File: src/rtl/gpr_pkg.sv
// gpr_pkg: shared constants and FSM encoding for the general-purpose register file
package gpr_pkg;
  localparam int GPR_XLEN = 32;
  localparam logic GPR_WSEL_DI = 1'b0;
  localparam logic GPR_WSEL_CSR = 1'b1;
  typedef enum logic {GPR_CLEAR = 1'b0, GPR_READY = 1'b1} gpr_state_e;
endpackage

File: src/rtl/gpr_read_port.sv
// gpr_read_port: one read port with x0 forcing, write-first bypass and optional output register
module gpr_read_port
  import gpr_pkg::*;
#(
  parameter int XLEN = GPR_XLEN,
  parameter int AW = 5,
  parameter int READ_REG = 0
) (
  input  logic            clk,
  input  logic            rst_n,
  input  logic [AW-1:0]   i_ra,
  input  logic [XLEN-1:0] i_mem_q,
  input  logic            i_we,
  input  logic [AW-1:0]   i_rd,
  input  logic [XLEN-1:0] i_wdat,
  input  logic            i_ready,
  output logic [XLEN-1:0] o_q
);
  logic [XLEN-1:0] w_val;
  logic [XLEN-1:0] r_q;
  assign w_val = (!i_ready || i_ra == '0) ? '0 : (i_we && i_rd == i_ra) ? i_wdat : i_mem_q;
  always_ff @(posedge clk)
    r_q <= !rst_n ? '0 : w_val;
  assign o_q = (READ_REG != 0) ? r_q : w_val;
endmodule

File: src/rtl/gpr_file_mp.sv
// gpr_file_mp: NREG x XLEN register file, NRP read ports, one write port
// a clear sequencer zeroes every entry after reset before the file reports ready
module gpr_file_mp
  import gpr_pkg::*;
#(
  parameter int XLEN = GPR_XLEN,
  parameter int NREG = 32,
  parameter int NRP = 2,
  parameter int READ_REG = 0,
  localparam int AW = $clog2(NREG)
) (
  input  logic                clk,
  input  logic                rst_n,
  input  logic                gpr_we,
  input  logic                gpr_wsel,
  input  logic [AW-1:0]       gpr_rd,
  input  logic [XLEN-1:0]     gpr_di,
  input  logic [XLEN-1:0]     csr_rdata,
  input  logic [NRP*AW-1:0]   gpr_ra,
  output logic [NRP*XLEN-1:0] gpr_q,
  output logic                gpr_ready
);
  gpr_state_e      r_state;
  logic [AW-1:0]   r_clr_cnt;
  logic            r_ready;
  logic [XLEN-1:0] r_mem [NREG];
  logic [XLEN-1:0] w_wdat;
  assign w_wdat = (gpr_wsel == GPR_WSEL_CSR) ? csr_rdata : gpr_di;
  assign gpr_ready = r_ready;
  always_ff @(posedge clk)
    if (!rst_n) begin
      r_state <= GPR_CLEAR;
      r_clr_cnt <= '0;
      r_ready <= 1'b0;
    end else if (r_state == GPR_CLEAR) begin
      if (r_clr_cnt == AW'(NREG - 1)) begin
        r_state <= GPR_READY;
        r_ready <= 1'b1;
      end else
        r_clr_cnt <= r_clr_cnt + AW'(1);
    end
  // writes arriving while clearing are dropped, not queued
  always_ff @(posedge clk)
    if (rst_n) begin
      if (r_state == GPR_CLEAR)
        r_mem[r_clr_cnt] <= '0;
      else if (gpr_we && gpr_rd != '0)
        r_mem[gpr_rd] <= w_wdat;
    end
  for (genvar p = 0; p < NRP; p++) begin : g_rp
    gpr_read_port #(.XLEN(XLEN), .AW(AW), .READ_REG(READ_REG)) u_rp (
      .clk     (clk),
      .rst_n   (rst_n),
      .i_ra    (gpr_ra[p*AW +: AW]),
      .i_mem_q (r_mem[gpr_ra[p*AW +: AW]]),
      .i_we    (gpr_we),
      .i_rd    (gpr_rd),
      .i_wdat  (w_wdat),
      .i_ready (r_ready),
      .o_q     (gpr_q[p*XLEN +: XLEN])
    );
  end
endmodule

File: config.mk
export PLATFORM = ihp-sg13g2
export DESIGN_NAME = gpr_file_mp
export DESIGN_NICKNAME = d
export VERILOG_FILES = /design/src/rtl/gpr_pkg.sv /design/src/rtl/gpr_read_port.sv /design/src/rtl/gpr_file_mp.sv
export SDC_FILE = /design/constraint.sdc
export NUM_CORES = 1
export LEC_CHECK = 0
export BUFFER_PORTS_ARGS = -buffer_cell sg13g2_buf_2
export CORE_ASPECT_RATIO = 1.5
export CORE_MARGIN = 35
export CORE_UTILIZATION = 57
export CTS_BUF_LIST = sg13g2_buf_8
export CTS_CLUSTER_SIZE = 4
export DETAILED_ROUTE_END_ITERATION = 10
export HOLD_SLACK_MARGIN = 0.05
export PLACE_DENSITY = 0.79
export SLEW_MARGIN = 20
export SYNTH_ARGS = -nofsm -noshare
export SYNTH_HDL_FRONTEND = slang
export SYNTH_SLANG_ARGS = --single-unit
File: constraint.sdc
create_clock -name clk -period 1.5 [get_ports clk]
set_input_delay 0.225 -clock clk [delete_from_list [all_inputs] [get_ports clk]]
set_output_delay 0.225 -clock clk [all_outputs]
set_load 0.02 [all_outputs]
==> summary by stage, run 1 <==
Critical path
The kind of cell with the highest combined delay along the critical path is buffers and inverters. Data on the critical path is required at its endpoint by 1.27 ns. Along the worst path, the maximum fanout reaches 8. STA classifies the critical path startpoint as a primary input. The signal on the critical path passes through buf_2, buf_1, inv_1, a221oi_1, nand3_1, buf_1, buf_8, buf_2, nand3_1, o21ai_1, buf_2.

The class of the most critical setup path is primary input to output port. The worst path arrival time is 1.79 ns. The cell type of the slowest stage on the worst timing path is sg13g2_nand3_1. The library cell appearing most often on the critical path is sg13g2_buf_2. STA classifies the critical path endpoint as an output port. The combined buffer and inverter count along the critical path is 7. The largest single stage delay on the critical path is 0.24 ns. The slack of the worst reg-to-reg path is -0.18 ns.

Pwr
The areal power density over the cells is 497.1 nW/µm². The static leakage power is 4143 nW. The maximum vdd drop is 11.35 mV.

Clock tree
The total CTS buffers is 339. The cell sitting at the root of the clock tree is a sg13g2_buf_8. The worst-case clock buffer depth is 4. CTS saw 1031 sinks. The TritonCTS clock tree is done.

The number of levels in the clock H-tree is 6. The clock latency on the worst-skew pair is 0.50 ns. Clock-pin slew was measured on the worst setup and hold paths at 0.02 ns.

Global routing
The number of global-route vias before repair is 44810. The Metal4 layer usage reported by global route is 0.02789. Entering global routing, the biggest net connects 17 pins. The number of antenna violations at the first check in global routing is 1. The layer with the highest usage after global routing is Metal2. In the global route stage, Metal3 resource usage came out at 0.2107. For this run, the total global-route usage over all layers was measured as 0.1446.

The global-route wire length before repair is 403500 µm. In the global route stage, Metal2 resource usage came out at 0.3558. The overflow left after global routing is 0.

STA
The final critical path time including I/O delays and setup is 2.016 ns. The number of max-fanout violations in the final report was 1. The number of pins exceeding their max-slew limit in the final report came to 0.

In the post-route analysis, the smallest setup slack over all paths is -0.5164 ns. Timing would allow up to 0.4959 GHz. For the final routed database, the setup TNS stands at -92.38 ns.

The number of failing setup endpoints in the final timing report is 1008. The worst pin sits at a relative slew slack of 0.8355. The slew at the pin closest to its max-slew limit is 0.4125 ns. Setup repair after global routing could not meet its margin everywhere. The worst clock skew on the final layout is 0.03098 ns. In the finished design, the share of the clock period the worst path needs comes to 1.344. The hold violation total from the final report is 0.

Die
Measured along the y axis, the die boundary spans 594.1 µm. The total number of tap cells is 0. The initial utilization of the core area, before any placement, comes to 0.5776.

The overall die width is 419.4 µm. The total number of placement rows is 137. In this run the standard cell core region covers 180700 µm². The die footprint is 249200 µm².

The I/O pin count is 148.

Route
The routed design has 289100 µm of wire. The detail-routed via count per cell is 7.149. In the routed design, unresolved DRC markers number 0. The count of nets left with antenna violations after detail routing is 0.

For this block, the initial DRC count from the detailed router was 4022. Dividing the detail-routed wire length by the instance count gives 45.13 µm. The number of vias after detailed routing is 45790.

The length of the first detailed-routing pass in iterations is 5.

Place
The placed instance area is 124400 µm². The HPWL after detailed placement is 211800 µm. Once placement completed, the tool counted placed cells totaling 5963.

Routability-driven placement finished with a final weighted congestion of 0.5420. During placement, the flow inserted port buffers numbering 147.

Synth
The distinct cell type count of the synthesized netlist is 33. The synthesized design contains 1031 register bits. In this run the mean area of a mapped cell was 24.50 µm².

Synthesis produced a netlist whose cell count is 4260. The fraction of the yosys area taken by sequential cells is 0.4839. The most used flip-flop cell after synthesis is sg13g2_dfrbpq_1.

The post-synthesis instance area is 104400 µm². The yosys synthesis warning count is 1.

Run status
The final reports fail on fanout limit, setup timing. The flow ran to the end, but the final reports show violations.

Layout
The signed area change from the synthesized netlist to the final layout is 30.58%. The number of antenna diodes in the final layout is 0. The design area is 136300 µm². After the flow finishes, the layout carries non-filler instances totaling 6405. The layout filler cell count is 6350.

The share of layout cells above drive strength 1 is 0.2236. At the end of the flow, the number of nets in the layout was 6483.

Worst hold path
The type of the most critical hold path is primary input to flip-flop.

Flow run
The tool flagged a number of max-cap violations equal to 0.
layer usage:
layer	wire [µm]	share of wire	up-vias
Metal3	116000	0.40	2988
Metal2	140900	0.49	22070
Metal4	31600	0.11	65
Metal5	572	0.0020	-
Metal1	-	-	20670
cell usage after synthesis, types with 34 or more instances:
| library cell | instances | area [µm²] |
|---|---|---|
| sg13g2_mux2_1 | 1273 | 23100 |
| sg13g2_dfrbpq_1 | 1031 | 50510 |
| sg13g2_mux4_1 | 384 | 14630 |
| sg13g2_buf_2 | 236 | 2141 |
| sg13g2_buf_1 | 163 | 1183 |
| sg13g2_a22oi_1 | 153 | 1660 |
| sg13g2_nand2_1 | 152 | 1103 |
| sg13g2_a21oi_1 | 128 | 1161 |
| sg13g2_nand3_1 | 128 | 1161 |
| sg13g2_nand4_1 | 107 | 1165 |
| sg13g2_buf_8 | 73 | 1722 |
| sg13g2_buf_4 | 62 | 899.9 |
| sg13g2_and2_1 | 58 | 526.2 |
| sg13g2_o21ai_1 | 58 | 526.2 |
| sg13g2_nor2_1 | 51 | 370.1 |
| sg13g2_nor2b_1 | 35 | 317.5 |
| sg13g2_a21o_1 | 34 | 431.8 |
cell families (layout without fill, tap and decap cells):
| kind of cell | Yosys count | count (layout) | synth area share |
|---|---|---|---|
| multiplexers | 1657 | 1657 | 0.3615 |
| flip-flops | 1031 | 1031 | 0.4839 |
| AND/OR/NAND/NOR | 613 | 613 | 0.05333 |
| buffers and inverters | 554 | 1669 | 0.06070 |
| AO/OA/AOI/OAI | 395 | 395 | 0.03927 |
| XOR/XNOR | 9 | 9 | 0.001252 |
| other | 1 | 1031 | 0.00006953 |
tightest hold or removal path, delay by kind of cell:
family	cells	cell delay, ns
AND/OR/NAND/NOR	1	0.07
multiplexers	1	0.11
AO/OA/AOI/OAI	1	0.12
buffers and inverters	2	0.16
state kept, by name, indices dropped and copies added, names as in the netlist:
signal	count
gpr_ready	1
r_clr_cnt	5
r_mem	1024
r_state	1
per-stage QoR:
stage,total power [mW],hold slack (ns),util,worst slack [ns]
CTS,67.24,0.1766,0.7511,-0.5116
global placement,41.62,0.2748,0.6886,-0.6691
global route,68.86,0.1484,0.7543,-0.6859
floorplan,40.08,0.2643,-,-0.02378
finish,67.76,0.2450,0.7543,-0.5164
detailed placement,41.65,0.2799,0.6886,-0.7454
power breakdown:
group          internal, mW  total, mW  switching, mW
clock network          16.8       26.1           9.29
logic                  2.34       4.31           1.97
registers              37.3       37.3         0.0183
total                  56.5       67.8           11.3
layout make-up:
type                       instances  area, µm²  share of cell area
timing repair buffer            1310      22150              0.1625
inverter                          13      78.02           0.0005724
multi-input combinational       2674      47900              0.3514
sequential                      1031      50550              0.3709
clock buffer                     345       8138             0.05970
tie                             1031       7483             0.05490
clock inverter                     1      5.443          0.00003993
cells in the final DEF (no fill, tap or decap), types with 24 or more instances in the layout:
cell type        Yosys  final
sg13g2_buf_4        62    141
sg13g2_a22oi_1     153    153
sg13g2_tiehi         1   1031
sg13g2_buf_2       236    322
sg13g2_nor2b_1      35     33
sg13g2_and4_1       26     24
sg13g2_nand4_1     107    107
sg13g2_nand2_1     152    143
sg13g2_dfrbpq_1   1031   1007
sg13g2_nor2_1       51     33
sg13g2_dfrbpq_2      0     24
sg13g2_a21oi_1     128    107
sg13g2_mux4_1      384    384
sg13g2_nand3_1     128    128
sg13g2_buf_16        7    123
sg13g2_mux2_1     1273   1273
sg13g2_buf_8        73    733
sg13g2_buf_1       163    335
sg13g2_a21o_1       34     24
sg13g2_o21ai_1      58     58
sg13g2_and2_1       58     53
worst paths after layout:
kind,start,cells past startpoint,endpoint
hold / removal,csr_rdata[21],5,r_mem[10][21]$_DFFE_PP_
setup / recovery,gpr_ra[8],11,gpr_q[32]
hold reg to reg,r_mem[0][20]$_DFFE_PP_,1,r_mem[0][20]$_DFFE_PP_
setup reg to reg,r_state$_SDFF_PN0_,11,r_mem[27][12]$_DFFE_PP_
timing repair:
action,4_1_cts,5_1_grt
hold buffers,1,0
pin swaps,65,23
endpoints found under the setup margin,990,1080
endpoints found under the hold margin,3,0
setup buffers,83,26
gates resized for setup,301,55
(Power assumes the default switching activity.)
==> run 2: changes to the inputs <==
--- a/config.mk
+++ b/config.mk
@@ -7,7 +7,6 @@
 export LEC_CHECK = 0
 export BUFFER_PORTS_ARGS = -buffer_cell sg13g2_buf_2
 export CORE_ASPECT_RATIO = 1.5
-export CORE_MARGIN = 35
 export CORE_UTILIZATION = 57
 export CTS_BUF_LIST = sg13g2_buf_8
 export CTS_CLUSTER_SIZE = 4
==> run 2 against run 1 <==
Net effect:
- the flow still finishes with violations (fanout limit, setup timing)
- register-to-register slack lost 0.13 ns
- die area shrank 14%
- first-iteration DRC count grew 47%
- non-clock buffer count grew 83
- critical endpoint is now gpr_q[51]
- largest power group unchanged
==> summary by stage, run 2 (synthesis gave the netlist of run 1 again) <==
Run status
Status: finished, violations left (unchanged). Violations in the final reports: fanout limit, setup timing (unchanged).

Die
The effective utilization at floorplan is 0.5734 (was 0.5776). The I/O pin count was 148 (unchanged). The total number of tap cells is 0 (unchanged). The total number of placement rows is 138 (was 137). The die footprint is 214900 µm² (was 249200 µm²). The overall die width was 384.4 µm (was 419.4 µm). The core region area is 182000 µm² (was 180700 µm²). The vertical die dimension is 559.1 µm (was 594.1 µm).

Route
The DRC violation count after routing is 0 (unchanged). The final wirelength was 328600 µm (was 289100 µm). The count of nets left with antenna violations after detail routing was 0 (unchanged). The length of the first detailed-routing pass in iterations is 5 (unchanged). The detail-routed via count per cell came to 7.665 (was 7.149). The wire length per cell is 50.65 µm (was 45.13 µm). The iteration-0 DRC count of the detailed router was 5908 (was 4022). The number of vias after detailed routing was 49730 (was 45790).

Global routing
The global-route wire length before repair is 405200 µm (was 403500 µm). The pin count of the biggest net entering global routing is 17 (unchanged). The overflow left after global routing is 0 (unchanged). The total routing resource utilization after global routing was 0.1698 (was 0.1446). The number of global-route vias before repair is 45040 (was 44810). The number of antenna violations at the first check in global routing is 1 (unchanged).

Pwr
The net switching power is 11.96 mW (was 11.28 mW). The sequential cell fraction of total power is 0.545 (was 0.551). The proportion of total power due to net switching is 0.1745 (was 0.1665).

The maximum vdd drop was 7.818 mV (was 11.35 mV). The static leakage power is 4158 nW (was 4143 nW). The combinational share of power is 0.066 (was 0.064). The cell-internal power is 56.56 mW (was 56.47 mW). The areal power density over the cells is 486.0 nW/µm² (was 497.1 nW/µm²). The clock share of power is 0.390 (was 0.386). The overall power is 68.53 mW (was 67.76 mW).

Critical path
The class of the most critical setup path is primary input to output port (unchanged). The worst path arrival time came to 2.03 ns (was 1.79 ns). The launching element type of the critical path is a primary input (unchanged). The maximum fanout along the worst path is 8 (unchanged).

The required time of the critical path is 1.27 ns (about the same). The endpoint kind of the worst setup timing path is an output port (unchanged).

Clock tree
The number of sinks handled by clock tree synthesis is 1031 (unchanged). The worst-case clock buffer depth is 4 (unchanged). The TritonCTS clock tree was done (unchanged).

The number of levels in the clock H-tree is 6 (unchanged). The total CTS buffers is 339 (unchanged). The clock latency on the worst-skew pair came to 0.49 ns (was 0.50 ns). The master cell of the clock root buffer is sg13g2_buf_8 (unchanged). The clock-pin slew on the worst setup and hold paths is 0.02 ns (about the same).

Place
The HPWL after detailed placement is 206700 µm (was 211800 µm). The weighted congestion at the end of routability-driven global placement was 0.5372 (was 0.5420). The placed instance area is 124300 µm² (was 124400 µm²). The post-placement setup slack is -0.7346 ns (was -0.7454 ns).

The port buffer count came to 147 (unchanged). The instance count after placement with tap cells included was 5953 (was 5963).

STA
The hold violation total from the final report came to 0 (unchanged). The number of max-fanout violations in the final report was 1 (unchanged). The number of pins exceeding their max-slew limit in the final report is 0 (unchanged). The slew at the pin closest to its max-slew limit is 0.4875 ns (was 0.4125 ns).

RSZ-0062 raised after global routing: yes (unchanged). The aggregate negative setup slack is -192.85 ns (was -92.38 ns). The normalized max-slew margin is 0.8056 (was 0.8355). The least setup slack across all paths after layout is -0.7504 ns (was -0.5164 ns). The worst clock skew on the final layout is 0.02434 ns (was 0.03098 ns). The worst hold-check slack is 0.2003 ns (was 0.2450 ns).

The final critical path time including I/O delays and setup came to 2.250 ns (was 2.016 ns). The portion of the clock cycle consumed by the worst path in the final layout is 1.500 (was 1.344). The maximum achievable frequency came to 0.4444 GHz (was 0.4959 GHz). The number of failing setup endpoints in the final timing report is 1077 (was 1008).

Layout
Largest registers: r_mem: 1024 flops, r_clr_cnt: 5 flops (unchanged). The flip-flop count of the largest register, all copies and words added is 1024 (unchanged). The final cell count without fillers is 6488 (was 6405). The final layout net count is 6566 (was 6483). The share of layout cells above drive strength 1 came to 0.2432 (was 0.2236).

The number of diodes came to 0 (unchanged). The final core utilization is 0.7746 (was 0.7543). The signed area change from the synthesized netlist to the final layout was 35.08% (was 30.58%). The design area is 141000 µm² (was 136300 µm²). Most frequent cells in the layout: 1271 x sg13g2_mux2_1, 1031 x sg13g2_tiehi, 953 x sg13g2_dfrbpq_1 (was 1273 x sg13g2_mux2_1, 1031 x sg13g2_tiehi, 1007 x sg13g2_dfrbpq_1). The largest register by flop count was r_mem (unchanged). The commonest non-fill, non-tap cell in the layout is sg13g2_mux2_1 (unchanged).

Worst hold path
The type of the most critical hold path is primary input to flip-flop (unchanged).

Flow run
The number of violations of the max-capacitance limit is 0 (unchanged).
## run 2: cell types whose count changed in the layout (fill, tap and decap cells not counted), sizes merged
cell,change
buf,+84
dlygate4sd3,-1
## run 2: layout make-up
class	instances	area, µm²
tie cells	1031	7483
multi-input cells	2674	47890
clock inverters	1	5.443
inverters	13	79.83
repair buffers	1393	26750
flip-flops and latches	1031	50650
clock buffers	345	8138
fillers	5721	41040
## run 2: metal layers
metal,up-vias,wire length [µm],track usage
Metal5,-,1696,0.0005703
Metal4,183,51800,0.03519
Metal2,24180,153000,0.4259
Metal3,4548,122100,0.2386
Metal1,20820,-,-
## run 2: critical path: stages
cell	delay [ns]
sg13g2_buf_2	0.18
sg13g2_buf_1	0.14
sg13g2_nor2_1	0.17
sg13g2_buf_4	0.23
sg13g2_buf_1	0.14
sg13g2_buf_1	0.12
sg13g2_nand3_1	0.17
sg13g2_nand4_1	0.10
sg13g2_nand4_1	0.23
sg13g2_o21ai_1	0.16
sg13g2_buf_2	0.16
## run 2: power groups by stage
stage	clock network (mW)	logic [mW]	registers (mW)
6_report	26.7	4.50	37.3
3_5_place_dp	0	3.97	37.6
3_3_place_gp	0	3.94	37.6
5_1_grt	27.5	4.61	37.3
4_1_cts	25.8	4.07	37.3
2_1_floorplan	0	2.48	37.6
## run 2: worst paths after layout
check                                            start  cells after the start  slack [ns]                      to
worst max-delay path                         gpr_ra[8]                     11       -0.75               gpr_q[51]
worst min register to register  r_mem[0][25]$_DFFE_PP_                      1        0.29  r_mem[0][25]$_DFFE_PP_
worst min-delay path                      csr_rdata[2]                      5        0.20   r_mem[4][2]$_DFFE_PP_
worst max register to register      r_state$_SDFF_PN0_                     12       -0.31  r_mem[30][7]$_DFFE_PP_
## run 2: repair_timing
| action | CTS | global route |
|---|---|---|
| resized for setup | 392 | 328 |
| pin swaps | 110 | 48 |
| hold buffers | 0 | 0 |
| endpoints found under the setup margin | 1002 | 1083 |
| setup buffers | 124 | 106 |
